==> src/rtl/unit_hazard_control.sv <==
// Pipeline hazard controller: load-use stalls, branch/jump flushes, and a HALT
// drain sequence that retires older instructions before freezing the pipe.
module unit_hazard_control #(
    parameter int BITS_REGS      = 5,
    parameter int BITS_STALL_CNT = 16,
    parameter int DRAIN_CYCLES   = 3
) (
    input  logic                      i_clk,
    input  logic                      i_reset,
    input  logic                      i_IDEX_mem_read,
    input  logic [BITS_REGS-1:0]      i_IDEX_rt,
    input  logic [BITS_REGS-1:0]      i_IFID_rs,
    input  logic [BITS_REGS-1:0]      i_IFID_rt,
    input  logic                      i_branch_taken,
    input  logic                      i_jump,
    input  logic                      i_halt,
    input  logic                      i_debug_mode,
    input  logic                      i_step,
    output logic                      o_pc_write,
    output logic                      o_IFID_write,
    output logic                      o_IFID_flush,
    output logic                      o_IDEX_bubble,
    output logic                      o_pipe_enable,
    output logic                      o_halted,
    output logic [1:0]                o_state,
    output logic [BITS_STALL_CNT-1:0] o_stall_count
);

    localparam int CW = (DRAIN_CYCLES < 1) ? 1 : $clog2(DRAIN_CYCLES + 1);

    typedef enum logic [1:0] {
        ST_RUN    = 2'b00,
        ST_RSVD   = 2'b01,
        ST_DRAIN  = 2'b10,
        ST_HALTED = 2'b11
    } state_t;

    state_t        state;
    logic [CW-1:0] drain_cnt;
    logic          en;
    logic          load_use;

    assign en       = !i_debug_mode || i_step;
    assign load_use = i_IDEX_mem_read && (i_IDEX_rt != '0) &&
                      ((i_IDEX_rt == i_IFID_rs) || (i_IDEX_rt == i_IFID_rt));
    assign o_state  = state;

    always_comb begin
        o_pc_write    = 1'b1;
        o_IFID_write  = 1'b1;
        o_IFID_flush  = 1'b0;
        o_IDEX_bubble = 1'b0;
        o_pipe_enable = en;
        o_halted      = 1'b0;
        case (state)
            ST_DRAIN: begin
                o_pc_write    = 1'b0;
                o_IFID_write  = 1'b0;
                o_IFID_flush  = 1'b1;
                o_IDEX_bubble = 1'b1;
            end
            ST_HALTED: begin
                o_pc_write    = 1'b0;
                o_IFID_write  = 1'b0;
                o_pipe_enable = 1'b0;
                o_halted      = 1'b1;
            end
            ST_RUN: begin
                // Load-use wins: a stalled HALT or branch simply re-presents next cycle.
                if (load_use) begin
                    o_pc_write    = 1'b0;
                    o_IFID_write  = 1'b0;
                    o_IDEX_bubble = 1'b1;
                end else if (i_halt) begin
                    o_pc_write    = 1'b0;
                    o_IFID_write  = 1'b0;
                    o_IFID_flush  = 1'b1;
                    o_IDEX_bubble = 1'b1;
                end else if (i_branch_taken || i_jump) begin
                    o_IFID_flush  = 1'b1;
                end
            end
            default: ;
        endcase
    end

    always_ff @(posedge i_clk) begin
        if (i_reset) begin
            state         <= ST_RUN;
            drain_cnt     <= '0;
            o_stall_count <= '0;
        end else begin
            case (state)
                ST_RUN: begin
                    if (en) begin
                        if (load_use) begin
                            if (o_stall_count != '1)
                                o_stall_count <= o_stall_count + 1'b1;
                        end else if (i_halt) begin
                            state     <= ST_DRAIN;
                            drain_cnt <= CW'(DRAIN_CYCLES);
                        end
                    end
                end
                ST_DRAIN: begin
                    if (en) begin
                        // <=1 also guards a zero-length drain from wrapping.
                        if (drain_cnt <= CW'(1)) begin
                            state     <= ST_HALTED;
                            drain_cnt <= '0;
                        end else begin
                            drain_cnt <= drain_cnt - 1'b1;
                        end
                    end
                end
                ST_HALTED: ;
                default: begin
                    state     <= ST_RUN;
                    drain_cnt <= '0;
                end
            endcase
        end
    end

endmodule
==> config.mk <==
export PLATFORM = asap7
export DESIGN_NAME = unit_hazard_control
export DESIGN_NICKNAME = d
export VERILOG_FILES = /design/src/rtl/unit_hazard_control.sv
export SDC_FILE = /design/constraint.sdc
export NUM_CORES = 1
export LEC_CHECK = 0
export ABC_AREA = 1
export BUFFER_PORTS_ARGS = -buffer_cell BUFx2_ASAP7_75t_R
export CAP_MARGIN = 20
export CELL_PAD_IN_SITES_DETAIL_PLACEMENT = 2
export CELL_PAD_IN_SITES_GLOBAL_PLACEMENT = 2
export CORE_MARGIN = 1
export CORE_UTILIZATION = 25
export CORNER = WC
export CTS_CLUSTER_DIAMETER = 10
export CTS_CLUSTER_SIZE = 10
export DETAILED_ROUTE_END_ITERATION = 10
export PLACE_DENSITY = 0.71
export SETUP_SLACK_MARGIN = 50.0
export SLEW_MARGIN = 30
export SYNTH_ARGS = -nofsm -noshare
export SYNTH_HDL_FRONTEND = slang
export SYNTH_SLANG_ARGS = --single-unit
export TNS_END_PERCENT = 50
==> constraint.sdc <==
# times in ps, capacitances in fF
create_clock -name i_clk -period 410 [get_ports i_clk]
set_clock_uncertainty 10 [all_clocks]
set_input_delay 0 -clock i_clk [delete_from_list [all_inputs] [get_ports i_clk]]
set_output_delay 0 -clock i_clk [all_outputs]
set_load 2 [all_outputs]
Word level (Yosys, flattened, before mapping):

Cells that the tools add are included.

* register bits: 20
* output and inout port bits: 24
* logic and storage cells: 53

* add/subtract/negate cells: 2
* order comparisons: 1
* equality and inequality tests: 10
* mux-type cells: 24
* bitwise logic cells: 1
* reduce and logical (&&, ||, !) cells: 12

Operators by type and width (number)
* 2-bit two-way mux: 10
* 16-bit by 1-bit adder with 16-bit output (second input constant): 1
* 16-bit inequality test (second input constant): 1
* 2-bit case mux with 3 select lines: 2
* 5-bit equality test: 2
* 2-bit inequality test (second input constant): 5
* 1-bit two-way mux: 9
* 1-bit case mux with 2 select lines: 3
* 6-bit AND reduction: 1
* 5-bit AND reduction: 1
* 5-bit nonzero test: 1
* 2-bit equality test (second input constant): 2
* 4-bit AND reduction: 1
* 1-bit logical OR: 3
* 2-bit by 1-bit <= comparator with 1-bit output (second input constant): 1
* 1-bit logical AND: 2
* 2-bit zero test: 1
* 2-bit OR reduction: 1
* 2-bit by 1-bit subtractor with 2-bit output (second input constant): 1
* 1-bit zero test: 1
* 1-bit NOT: 1

Longest topological paths before layout:

Gate-level depths: netlist of run 1.

* depth after elaboration: 6
* mapped depth: 10
* gate-level depth less buffers: 9

Least setup slack after synthesis of run 1:

No wires, ideal clock.

* kind: register to register
* start: reg o_stall_count[0]
* end: reg o_stall_count[12]
* setup time: 30.0 ps
* arrival: 396.9 ps
* required time: 370.0 ps
* slack: -26.9 ps
* stages on the path, launching flop included: 10
* path buffers: 1
* clock period less this slack: 436.9 ps
* cells stage by stage: DFFHQNx1 -> NOR2x2 -> NAND2x2 -> NOR2x2 -> NAND3x2 -> NOR2x2 -> NOR3x2 -> BUFx12f -> NAND3x1 -> AOI21x1

* longest elaborated chain between the ends: 2
* elaborated cells on any way between the ends: 3

Ends and longest elaborated chain
* start, declared: RTL line 26 `output logic [BITS_STALL_CNT-1:0] o_stall_count`
* start signal, assigned: RTL line 98 `o_stall_count <= o_stall_count + 1'b1;`
* parallel branches: the longest is 2 deep, another holds 16-bit by 1-bit adder with 16-bit output

Parallel ways; which one is timed is not known.
A chain may end at the register's enable or synchronous reset.

Worst setup path in the final report of run 1:

* start: reg o_stall_count[0]
* end: reg o_stall_count[13]

The elaborated chain is that of the path after synthesis.

==> results, run 1 <==
- Max-cap violations in this run came to 0.
- For the worst setup path, the data required time is 449 ps.
- Clock latency on the worst-skew pair, taken at its later pin, is 70 ps.
- The fraction of the mapped netlist area in compound gates is 19.6%.
- The initial standard-cell utilization of the core is 25.3%.
- The maximum number of pins on one net before global-route repair is 16.
- Of the post-synthesis cell area, the dominant cell type holds 23.0%.
- The global-route wire length before repair is 914 µm.
- The slew at the pin closest to its max-slew limit is 160 ps.
- The per-cell routed wire length is 1.66 µm.
- The share of async-settable or async-resettable flops after synthesis is 0%.
- The maximum buffer depth of the clock tree is 2.
- The wire length the detailed router placed on M2 is 225 µm.
- Traced cell by cell, the critical path runs through NOR2x2 > NAND2x2 > NOR2x2 > NAND3x2 > NOR2x2 > INVx3 > NAND3x2 > BUFx6f > OAI21x1 > AOI21x1.
- The cell with the largest stage delay on the worst path is DFFHQNx1_ASAP7_75t_R.
- Clock-pin slew was measured on the worst setup and hold paths at 55 ps.
- The final route contains 1,822 vias.
- For this run, the post-layout net count is 287.
- The placement-stage cell area is 31.0 µm².
- The cell total after placement is 324.
- The class of the most critical hold timing path is in2reg.
- Counting flops and latches in the post-synthesis netlist gives 20.
- The number of standard-cell rows in the floorplan is 37.
- Routability-driven placement finished with a final weighted congestion of 0.511.
- The startpoint kind of the worst setup timing path is a flop.
- The share of the synthesized netlist area taken by xor and xnor gates is 12.6%.
- Counting distinct cell types in the post-synthesis netlist gives 29.
- Setup repair after global routing could not meet its margin everywhere.
- By area the synthesized netlist is led by DFFHQNx1_ASAP7_75t_R, AOI21x1_ASAP7_75t_R, OAI21x1_ASAP7_75t_R.
- The quantity of I/O buffers inserted on ports is 46.
- The worst register-to-register path begins at o_stall_count[0].
- Clock tree synthesis found a total of 20 sinks.
- The analysis attributes to cell leakage a power of 386 nW.
- The largest incremental delay on the critical path is 105 ps.
- The post-route total power is 0.102 mW.
- The library cell appearing most often on the critical path is NOR2x2_ASAP7_75t_R.
- The worst-case headroom to the max-slew limit is 49.8%.
- The flip-flop cell with the highest count after synthesis is DFFHQNx1_ASAP7_75t_R.
- The time the final worst path needs with I/O delays and setup is 396 ps.
- For this run the aggregate overflow at the end of global routing stands at 0.
- The via count of the first global-routing pass is 1,907.
- In this run the clock root is driven by a BUFx2_ASAP7_75t_R.
- TritonCTS built the clock tree.
- Of the total synthesized cell area, the portion taken by AND, OR, NAND and NOR gates is 34.3%.
- The cell type with the largest total area after synthesis is DFFHQNx1_ASAP7_75t_R.
- The critical path is of the reg2reg type.
- The critical register-to-register path endpoint is o_stall_count[13].
- Before antenna repair, the detailed router went through 2 iterations.
- The HPWL reported at the end of detailed placement is 461 µm.
- The routed design uses 270 µm of M3 wire.
- Wire segments on M4 add up to 49 µm in the final route.
- Measured in cells, the most critical reg-to-reg path has a length of 10.
- The final routed DRC violation total is 0.
- For this design the top-level I/O count stands at 47.
- The die footprint is 146 µm².
- In this run the remaining antenna-violating nets after routing total 0.
- The run finished with clean final reports.
- The critical path ends at o_stall_count[13].
- In this run the number of H-tree levels came out at 1.
- Dividing the synthesized area by the synthesized cell count gives 0.128 µm².
- The kind of end point of the critical path is a flop.
- The hold violation count in the final report is 0.
- 0 antenna diodes ended up in the layout.
- Fill cells in the final layout number 585.
- The worst register-to-register path has a setup slack of 14 ps.
- Counting the buffers created by CTS gives 3.
- The first element of the critical path is o_stall_count[0].
- From left edge to right edge, the die measures 12.1 µm.
- The mapped cell area is 25.4 µm².
- The maximum clock frequency is 2.52 GHz.
- The number of nets handed over by synthesis was 221.
- Along the worst path, the maximum fanout reaches 9.
- The arrival time at the worst endpoint is 435 ps.
- The count of final setup violators is 0.
- The post-layout instance count excluding filler cells is 336.
- The most common cell after layout, fill and taps aside is BUFx2_ASAP7_75t_R.
- After the first detailed-routing iteration, the DRC count stood at 6.
- The worst-case vdd ir drop is 956 µV.
- The wire length after detailed routing is 558 µm.
- The overall track demand over capacity in global routing is 4.84%.
- The average vias per placed instance is 5.42.
- The post-route cell area is 32.0 µm².
- The sequential-to-total area share from yosys stat is 23.0%.
- The dominant combinational cell family by area after synthesis is simple AND/OR/NAND/NOR gates.
- The post-route netlist has 45.0% of its cells at a drive strength greater than 1.
- In this run the power density over the cells is 3180 nW/µm².
- Leaving out fill and tap cells, the most frequent cells in the layout are BUFx2_ASAP7_75t_R, INVx1_ASAP7_75t_R, NOR2x1_ASAP7_75t_R, DFFHQNx1_ASAP7_75t_R.
- For this run, the number of Yosys warnings is 1.
- The height of the die is 12.1 µm.
- The final clock period utilization by the worst path is 96.6%.
- The post-synthesis cell count is 198.
- The post-synthesis adder-cell area fraction is 0%.
- The area growth from synthesis to layout is 26.1%.
- The number of max-slew violations in the final report came to 0.
- The placeable core area is 100 µm².
-- cell usage after synthesis, drive strengths merged (5+ instances only) --
cell    number
NOR2        23
OAI21       18
OA21         5
NAND3       17
XOR2        13
BUF          8
AND2         7
AOI21       18
XNOR2        7
NAND2       11
INV         33
DFFHQN      20
-- stage by stage --
step	setup WS, ps	TNS, ps	hold slack, ps	utilization [%]
2_1_floorplan	-22.5	-258	15.8	-
3_3_place_gp	17.2	0	59.8	30.9
3_5_place_dp	11.6	0	62.0	30.9
4_1_cts	10.1	0	4.62	31.7
5_1_grt	-2.34	-6.12	1.55	31.9
6_report	13.8	0	2.58	31.9
-- repair_timing --
item | 4_1_cts | 5_1_grt
hold buffers | 4 | 0
setup endpoints to repair | 16 | 19
hold endpoints to repair | 12 | 0
gates resized for setup | 1 | 4
pin swaps | 1 | 4
setup buffers | 3 | 2
-- routing by layer --
layer,up-vias,share of wire [%],GRT usage [%]
M1,755,-,-
M2,973,40,10.2
M3,76,48,9.80
M4,18,8.8,2.38
M5,0,2.2,1.20
M6,0,0,0
M7,-,0,0
-- cell type report --
type | instances | area, µm² | share of cell area (%)
multi-input combinational | 137 | 16.9 | 52.8
inverter | 33 | 1.56 | 4.87
tap | 74 | 2.16 | 6.74
clock buffer | 3 | 0.219 | 0.683
sequential | 20 | 5.83 | 18.2
timing repair buffer | 69 | 5.37 | 16.8
-- state kept, by name, summed over array words and instances (netlist names) --
register,cells
drain_cnt,2
o_stall_count,16
o_state,2
-- power breakdown --
group / switching (mW) / internal (mW) / leakage [nW] / total, mW
logic: 0.0182 / 0.0153 / 332 / 0.0338
clock network: 0.0139 / 0.00594 / 2.83 / 0.0199
registers: 0.00116 / 0.0471 / 51.4 / 0.0483
total: 0.0333 / 0.0683 / 386 / 0.102
-- cells by family after synthesis --
family | count (synthesis)
xor+xnor | 20
flops | 20
buf+inv | 41
compound gates | 44
simple gates | 73
-- worst min-delay path by stage --
stage                             to  depth (start not counted)    start  slack, ps
CTS                       o_state[0]                          5   i_halt          5
floorplan           o_stall_count[0]                          2  i_reset         16
detailed placement  o_stall_count[1]                          2  i_reset         62
global placement    o_stall_count[1]                          2  i_reset         60
global route              o_state[0]                          5   i_halt          2
finish                    o_state[0]                          5   i_halt          3
-- worst max-delay path, delay by kind of cell (launching register included) --
family	cells	cell delay (ps)
buffers and inverters	2	59
AOI/OAI and AO/OA	2	42
DFF	1	105
and+or+nand+nor	6	155
No activity file was read; power rests on OpenSTA's default activity.
==> run 2, diff against run 1 <==
--- a/config.mk
+++ b/config.mk
@@ -5,7 +5,6 @@
 export SDC_FILE = /design/constraint.sdc
 export NUM_CORES = 1
 export LEC_CHECK = 0
-export ABC_AREA = 1
 export BUFFER_PORTS_ARGS = -buffer_cell BUFx2_ASAP7_75t_R
 export CAP_MARGIN = 20
 export CELL_PAD_IN_SITES_DETAIL_PLACEMENT = 2
@@ -16,7 +15,7 @@
 export CTS_CLUSTER_DIAMETER = 10
 export CTS_CLUSTER_SIZE = 10
 export DETAILED_ROUTE_END_ITERATION = 10
-export PLACE_DENSITY = 0.71
+export PLACE_DENSITY = 0.74
 export SETUP_SLACK_MARGIN = 50.0
 export SLEW_MARGIN = 30
 export SYNTH_ARGS = -nofsm -noshare
==> results, run 2 <==
- The quantity of I/O buffers inserted on ports is 46 (unchanged).
- The mapped cell area is 21.2 µm² (-17%).
- The endpoint identified for the worst register-to-register timing path is o_stall_count[6].
- The placeable core area came to 81.3 µm² (-19%).
- The slew at the pin closest to its max-slew limit was 185 ps (+24.5 ps).
- The HPWL reported at the end of detailed placement came to 443 µm (-4.1%).
- The critical-path maximum fanout is 5 (-4).
- The largest incremental delay on the critical path is 95 ps (-10 ps).
- The global-route wire length before repair came to 916 µm (+0.22%).
- The average vias per placed instance is 5.93 (+9.4%).
- The slowest stage of the critical path belongs to the cell OR5x1_ASAP7_75t_R.
- The arrival time at the worst endpoint is 481 ps (+47 ps).
- The post-layout worst setup margin was -31.1 ps (-45.0 ps).
- The ratio of total power to cell area was 3490 nW/µm² (+9.6%).
- The path with the worst hold slack has its endpoint at drain_cnt[0].
- On the critical path the largest part of the delay comes from simple AND/OR/NAND/NOR gates.
- The leakage component of the power is 371 nW (-4.0%).
- The total via count in the routed design came to 1,898 (+4.2%).
- The part of the total power dissipated in the clock network is 23.9% (+4.4 points).
- The overall track demand over capacity in global routing came to 5.68% (+0.84 points).
- The worst setup path is of the reg2reg kind.
- The via count of the first global-routing pass is 1,990 (+4.4%).
- The total internal power is 0.0720 mW (+5.4%).
- The maximum clock frequency is 2.27 GHz (-10%).
- The per-cell routed wire length is 1.81 µm (+9.0%).
- The wire length after detailed routing came to 579 µm (+3.8%).
- The post-synthesis cell count is 173 (-13%).
- The maximum number of pins on one net before global-route repair is 17 (+1).
- The placement-stage cell area was 27.6 µm² (-11%).
- The register bit count reported by yosys is 20 (unchanged).
- The level count of the clock H-tree is 1 (unchanged).
- The reported net switching power was 0.0300 mW (-9.9%).
- The share of async-settable or async-resettable flops after synthesis came to 0% (unchanged).
- The required time of the critical path was 450 ps (+2 ps).
- The number of max-slew violations in the final report was 0 (unchanged).
- In the post-synthesis netlist, the biggest area contributors are DFFHQNx1_ASAP7_75t_R, XNOR2x2_ASAP7_75t_R, AO31x2_ASAP7_75t_R.
- The antenna violation net count after detailed routing is 0 (unchanged).
- The top-level port count came to 47 (unchanged).
- The maximum buffer depth of the clock tree came to 2 (unchanged).
- The library cell appearing most often on the critical path is OR4x1_ASAP7_75t_R.
- The startpoint kind of the worst setup timing path is a flop.
- Setup repair after global routing could not meet its margin everywhere.
- The cell total after placement came to 301 (-7.1%).
- The fraction of final layout cells with drive strength greater than 1 is 53.1% (+8.1 points).
- The net count of the mapped netlist is 196 (-11%).
- The global placement routability congestion is 0.528 (+3.2%).
- The post-layout instance count excluding filler cells is 320 (-4.8%).
- The synthesized area per cell is 0.122 µm² (-4.7%).
- The final routed DRC violation total came to 0 (unchanged).
- The count of final setup violators was 14 (+14).
- The source of the worst register-to-register timing path is o_stall_count[9].
- The clock-pin slew of the registers on the worst-case setup and hold paths came to 60 ps (+5 ps).
- The flow ran to the end, but the final reports show violations.
- The initial standard-cell utilization of the core is 26.0% (+0.71 points).
- Compared with the post-synthesis result, the final layout area differs by 38.7%.
- The final clock period utilization by the worst path is 108% (+11 points).
- The register share of total power is 46.3% (-1.0 points).
- The number of warning messages in the yosys log is 1 (unchanged).
- The height of the die came to 11.2 µm (-7.3%).
- Summed over all instances, the cell type with the most area after synthesis is DFFHQNx1_ASAP7_75t_R.
- The post-synthesis cell type count is 28 (-3.4%).
- The number of iterations in the first detailed-routing pass is 2 (unchanged).
- The largest register by flop count is o_stall_count.
- The class of the most critical hold timing path is in2reg.
- In the layout the commonest cells are BUFx2_ASAP7_75t_R, INVx1_ASAP7_75t_R, DFFHQNx1_ASAP7_75t_R, NOR2x1_ASAP7_75t_R, OA21x2_ASAP7_75t_R.
- The worst-case headroom to the max-slew limit was 42.2% (-7.6 points).
- The final standard cell utilization of the core was 36.1% (+4.2 points).
- The diode insertion count for antenna repair came to 0 (unchanged).
- The total of max-cap violations is 0 (unchanged).
- The signal on the critical path passes through OR4x1 > OR5x1 > OAI21x1 > BUFx3 > OR4x1 > AND3x1.
- The clock net sink count is 20 (unchanged).
- The number of violations reported at the end of detailed-routing iteration 0 is 33 (+27).
- The most common cell after layout, fill and taps aside is BUFx2_ASAP7_75t_R.
- The startpoint identified for the worst hold timing path is i_step.
- The leftover overflow at the end of global routing is 0 (unchanged).
- The commonest cells after synthesis are INVx1_ASAP7_75t_R, DFFHQNx1_ASAP7_75t_R, NOR2x1_ASAP7_75t_R.
- The worst-case vdd ir drop is 843 µV (-12%).
- The checks that failed: negative setup slack.
- The worst-case register-to-register setup slack was -31 ps (-45 ps).
- The number of flip-flops under the largest register name is 16 (unchanged).
- The count of cells along the worst register-to-register path is 6 (-4).
- The latest clock arrival within the worst-skew pair is 72 ps (about the same).
- The post-route cell area is 29.3 µm² (-8.4%).
- The number of nets in the layout was 278 (-3.1%).
- The share of the synthesized area in the top cell type is 27.6% (+4.6 points).
- In this run the clock root is driven by a BUFx2_ASAP7_75t_R.
- The TritonCTS buffer count is 3 (unchanged).
- The count of buffer and inverter cells on the critical path is 1 (-1).
- The sequential-to-total area share from yosys stat was 27.6% (+4.6 points).
- The flip-flop cell with the highest count after synthesis is DFFHQNx1_ASAP7_75t_R.
- The die footprint is 125 µm² (-14%).
- The horizontal extent of the die is 11.2 µm (-7.3%).
- The time the final worst path needs with I/O delays and setup is 441 ps (+45.0 ps).
- TritonCTS built the clock tree.
- The hold violation count in the final report is 0 (unchanged).
- The number of standard-cell rows in the floorplan is 33 (-11%).
- The combinational group share of total power is 29.8% (-3.4 points).
- The switching share of power is 29.3% (-3.3 points).
- The depth of the worst hold-timing path is 4 (-1).
- The kind of end point of the critical path is a flop.
- The most frequent cell after synthesis is INVx1_ASAP7_75t_R.
[run 2: area by class of cell]
class                   instances  area [µm²]
flip-flops and latches         20        5.83
inverters                      27        1.21
fillers                       507        52.0
clock buffers                   4       0.335
well taps                      66        1.92
repair buffers                 89        6.87
multi-input cells             114        13.2
[run 2: power by group through the flow]
stage                     sequential (mW)  clock [mW]  combinational [mW]
after floorplan                    0.0495           0              0.0199
after global placement             0.0493           0              0.0273
after detailed placement           0.0493           0              0.0274
after CTS                          0.0474      0.0248              0.0301
after global routing               0.0475      0.0261              0.0320
final                              0.0473      0.0245              0.0305
[run 2: tightest hold or removal path, stage by stage]
cell,delay (ps)
BUFx2_ASAP7_75t_R,24
OAI22x1_ASAP7_75t_R,17
AO221x1_ASAP7_75t_R,41
AO21x1_ASAP7_75t_R,34
[run 2: what timing repair did]
item	4_1_cts	5_1_grt
setup endpoints to repair	20	20
pin swaps	7	5
endpoints found under the hold margin	10	0
hold buffers	7	0
setup buffers	6	1
cloned	0	1
resized for setup	9	2
[run 2: cell families after synthesis]
kind of cell	Yosys count	share of synthesized area, %
buffers and inverters	39	10.3
AND/OR/NAND/NOR	63	28.5
AO/OA/AOI/OAI	41	26.1
flip-flops	20	27.6
XOR/XNOR	10	7.58
[run 2: worst max path at each step]
stage / start / endpoint / slack, ps / cells past startpoint
floorplan: o_stall_count[0] / o_stall_count[14] / -62 / 6
global placement: o_stall_count[4] / o_stall_count[14] / -17 / 5
detailed placement: o_stall_count[4] / o_stall_count[9] / -24 / 6
CTS: o_stall_count[7] / o_stall_count[14] / -27 / 5
global route: o_stall_count[3] / o_stall_count[10] / -39 / 6
finish: o_stall_count[9] / o_stall_count[6] / -31 / 6
[run 2: through the flow]
| stage | hold WS [ps] | TNS [ps] | setup WS [ps] | power [mW] |
|---|---|---|---|---|
| after global placement | 42.5 | -143 | -16.5 | 0.0766 |
| final | 3.95 | -289 | -31.1 | 0.102 |
| after floorplan | 26.9 | -648 | -62.4 | 0.0694 |
| after global routing | 6.84 | -438 | -38.8 | 0.106 |
| after CTS | 3.68 | -226 | -27.2 | 0.102 |
| after detailed placement | 41.7 | -216 | -24.4 | 0.0767 |
[run 2: metal layers]
| metal | global-route usage, % | wire [µm] |
|---|---|---|
| M3 | 12.2 | 290 |
| M6 | 0 | 0 |
| M5 | 1.28 | 15 |
| M7 | 0 | 0 |
| M2 | 11.2 | 223 |
| M4 | 2.79 | 51 |
==> run 3, diff against run 2 <==
--- a/config.mk
+++ b/config.mk
@@ -16,7 +16,6 @@
 export CTS_CLUSTER_SIZE = 10
 export DETAILED_ROUTE_END_ITERATION = 10
 export PLACE_DENSITY = 0.74
-export SETUP_SLACK_MARGIN = 50.0
 export SLEW_MARGIN = 30
 export SYNTH_ARGS = -nofsm -noshare
 export SYNTH_HDL_FRONTEND = slang
==> results, run 3 (same netlist as run 2, synthesis figures left out) <==
- The total of max-cap violations came to 0 (unchanged).
- The height of the die is 11.2 µm (unchanged).
- The clock net sink count was 20 (unchanged).
- The level count of the clock H-tree was 1 (unchanged).
- In the layout the commonest cells are BUFx2_ASAP7_75t_R, INVx1_ASAP7_75t_R, DFFHQNx1_ASAP7_75t_R, NOR2x1_ASAP7_75t_R, OA21x2_ASAP7_75t_R.
- The global placement routability congestion is 0.528 (unchanged).
- The average vias per placed instance is 5.89 (-0.75%).
- The worst-case headroom to the max-slew limit is 42.3% (+0.076 points).
- The maximum clock frequency is 2.29 GHz (+1.2%).
- The HPWL reported at the end of detailed placement is 443 µm (unchanged).
- The total via count in the routed design came to 1,872 (-1.4%).
- The slew at the pin closest to its max-slew limit is 185 ps (-0.244 ps).
- The placeable core area is 81.3 µm² (unchanged).
- The startpoint-to-endpoint class of the critical path is reg2reg.
- The number of iterations in the first detailed-routing pass is 2 (unchanged).
- More flip-flops sit in one register than any other, and that register is o_stall_count.
- Compared with the post-synthesis result, the final layout area differs by 37.5%.
- The antenna violation net count after detailed routing is 0 (unchanged).
- The tightest min-delay check is of the in2reg type.
- The wire length after detailed routing is 573 µm (-1.0%).
- The most common cell after layout, fill and taps aside is BUFx2_ASAP7_75t_R.
- The post-layout instance count excluding filler cells is 318 (-0.63%).
- The critical-path maximum fanout is 11 (+6).
- The final routed DRC violation total is 0 (unchanged).
- The top-level port count is 47 (unchanged).
- The quantity of I/O buffers inserted on ports was 46 (unchanged).
- The maximum number of pins on one net before global-route repair is 17 (unchanged).
- The number of violations reported at the end of detailed-routing iteration 0 is 35 (+6.1%).
- The time the final worst path needs with I/O delays and setup came to 436 ps (-5.16 ps).
- The count of final setup violators came to 14 (unchanged).
- The number of nets in the layout came to 276 (-0.72%).
- The leakage component of the power came to 365 nW (-1.7%).
- The diode insertion count for antenna repair was 0 (unchanged).
- The startpoint kind of the worst setup timing path is a flop.
- The final reports fail on negative setup slack.
- The number of standard-cell rows in the floorplan was 33 (unchanged).
- The maximum buffer depth of the clock tree is 2 (unchanged).
- The die footprint is 125 µm² (unchanged).
- The required time of the critical path is 472 ps (+22 ps).
- The horizontal extent of the die is 11.2 µm (unchanged).
- The leftover overflow at the end of global routing is 0 (unchanged).
- The number of flip-flops under the largest register name was 16 (unchanged).
- The fraction of final layout cells with drive strength greater than 1 is 52.4% (-0.77 points).
- The run finished, with violations left.
- The via count of the first global-routing pass is 1,989 (-0.050%).
- The cell total after placement is 301 (unchanged).
- The CTS tree is done.
- The fill cell instance count of the final layout is 508 (+0.20%).
- The global-route wire length before repair is 916 µm (unchanged).
- The post-layout worst setup margin was -26.0 ps (+5.16 ps).
- The worst-case vdd ir drop is 838 µV (-0.61%).
- The clock-pin slew of the registers on the worst-case setup and hold paths is 59 ps (about the same).
- The per-cell routed wire length came to 1.80 µm (-0.41%).
- The smallest hold slack is 4.52 ps (+0.569 ps).
- The kind of end point of the critical path is a flop.
- The number of max-slew violations in the final report is 0 (unchanged).
- The overall track demand over capacity in global routing is 5.68% (unchanged).
- The latest clock arrival within the worst-skew pair is 71 ps (about the same).
- The arrival time at the worst endpoint is 498 ps (+17 ps).
- Setup repair after global routing could not meet its margin everywhere.
- The TritonCTS buffer count is 3 (unchanged).
- The initial standard-cell utilization of the core is 26.0% (unchanged).
- The ratio of total power to cell area is 3480 nW/µm² (-0.31%).
- The final clock period utilization by the worst path is 106% (-1.3 points).
- The hold violation count in the final report is 0 (unchanged).
- The root buffer cell is BUFx2_ASAP7_75t_R.
## run 3: cell count changes in the layout (fill, tap and decap cells not counted), sizes merged
cell	previous run	this run
BUF	93	91
## run 3: per-layer routing
metal | global-route usage [%] | share of wire, % | vias to the layer above | routed length (µm)
M5 | 1.28 | 2.4 | 0 | 14
M7 | 0 | 0 | - | 0
M6 | 0 | 0 | 0 | 0
M2 | 11.2 | 39 | 1003 | 221
M3 | 12.2 | 50 | 80 | 286
M1 | - | - | 769 | -
M4 | 2.79 | 8.7 | 20 | 50
## run 3: metrics by stage
stage	util, %	TNS (ps)	instance area [µm²]	worst slack, ps	power (mW)
after floorplan	-	-648	21.2	-62.4	0.0694
after global placement	34.0	-143	27.6	-16.5	0.0766
after detailed placement	34.0	-216	27.6	-24.4	0.0767
after CTS	35.7	-224	29.1	-27.2	0.102
after global routing	35.8	-385	29.1	-37.2	0.105
final	35.8	-220	29.1	-26.0	0.101
## run 3: cell type report
| class | count | area [µm²] | share of cell area (%) |
|---|---|---|---|
| Clock buffer | 4 | 0.335 | 1.15 |
| Sequential cell | 20 | 5.83 | 20.1 |
| Multi-Input combinational cell | 114 | 13.2 | 45.3 |
| Tap cell | 66 | 1.92 | 6.62 |
| Timing Repair Buffer | 87 | 6.63 | 22.8 |
| Inverter | 27 | 1.20 | 4.11 |
## run 3: final timing paths
check             slack, ps                 to         startpoint  cells after the start
hold / removal            5       drain_cnt[0]             i_step                      4
setup / recovery        -26   o_stall_count[6]   o_stall_count[9]                      6
setup reg to reg        -26   o_stall_count[6]   o_stall_count[9]                      6
hold reg to reg          81  o_stall_count[15]  o_stall_count[15]                      1
## run 3: what timing repair did
action,CTS,global route
setup buffers,6,0
gates resized for setup,4,2
pin swaps,7,4
hold buffers,7,0
hold endpoints to repair,10,0
cloned,0,0
endpoints found under the setup margin,15,17
## run 3: power by group
group | internal [mW] | leakage (nW) | switching [mW]
registers | 0.0466 | 51.2 | 0.000646
clock network | 0.00936 | 4.71 | 0.0150
logic | 0.0153 | 309 | 0.0138
total | 0.0713 | 365 | 0.0295
## run 3: worst max-delay path, stage by stage, from the launching register on
cell,delay (ps)
DFFHQNx1_ASAP7_75t_R,92
OR4x1_ASAP7_75t_R,68
OR5x1_ASAP7_75t_R,95
OA21x2_ASAP7_75t_R,72
BUFx6f_ASAP7_75t_R,41
AO31x2_ASAP7_75t_R,30
AND3x1_ASAP7_75t_R,25
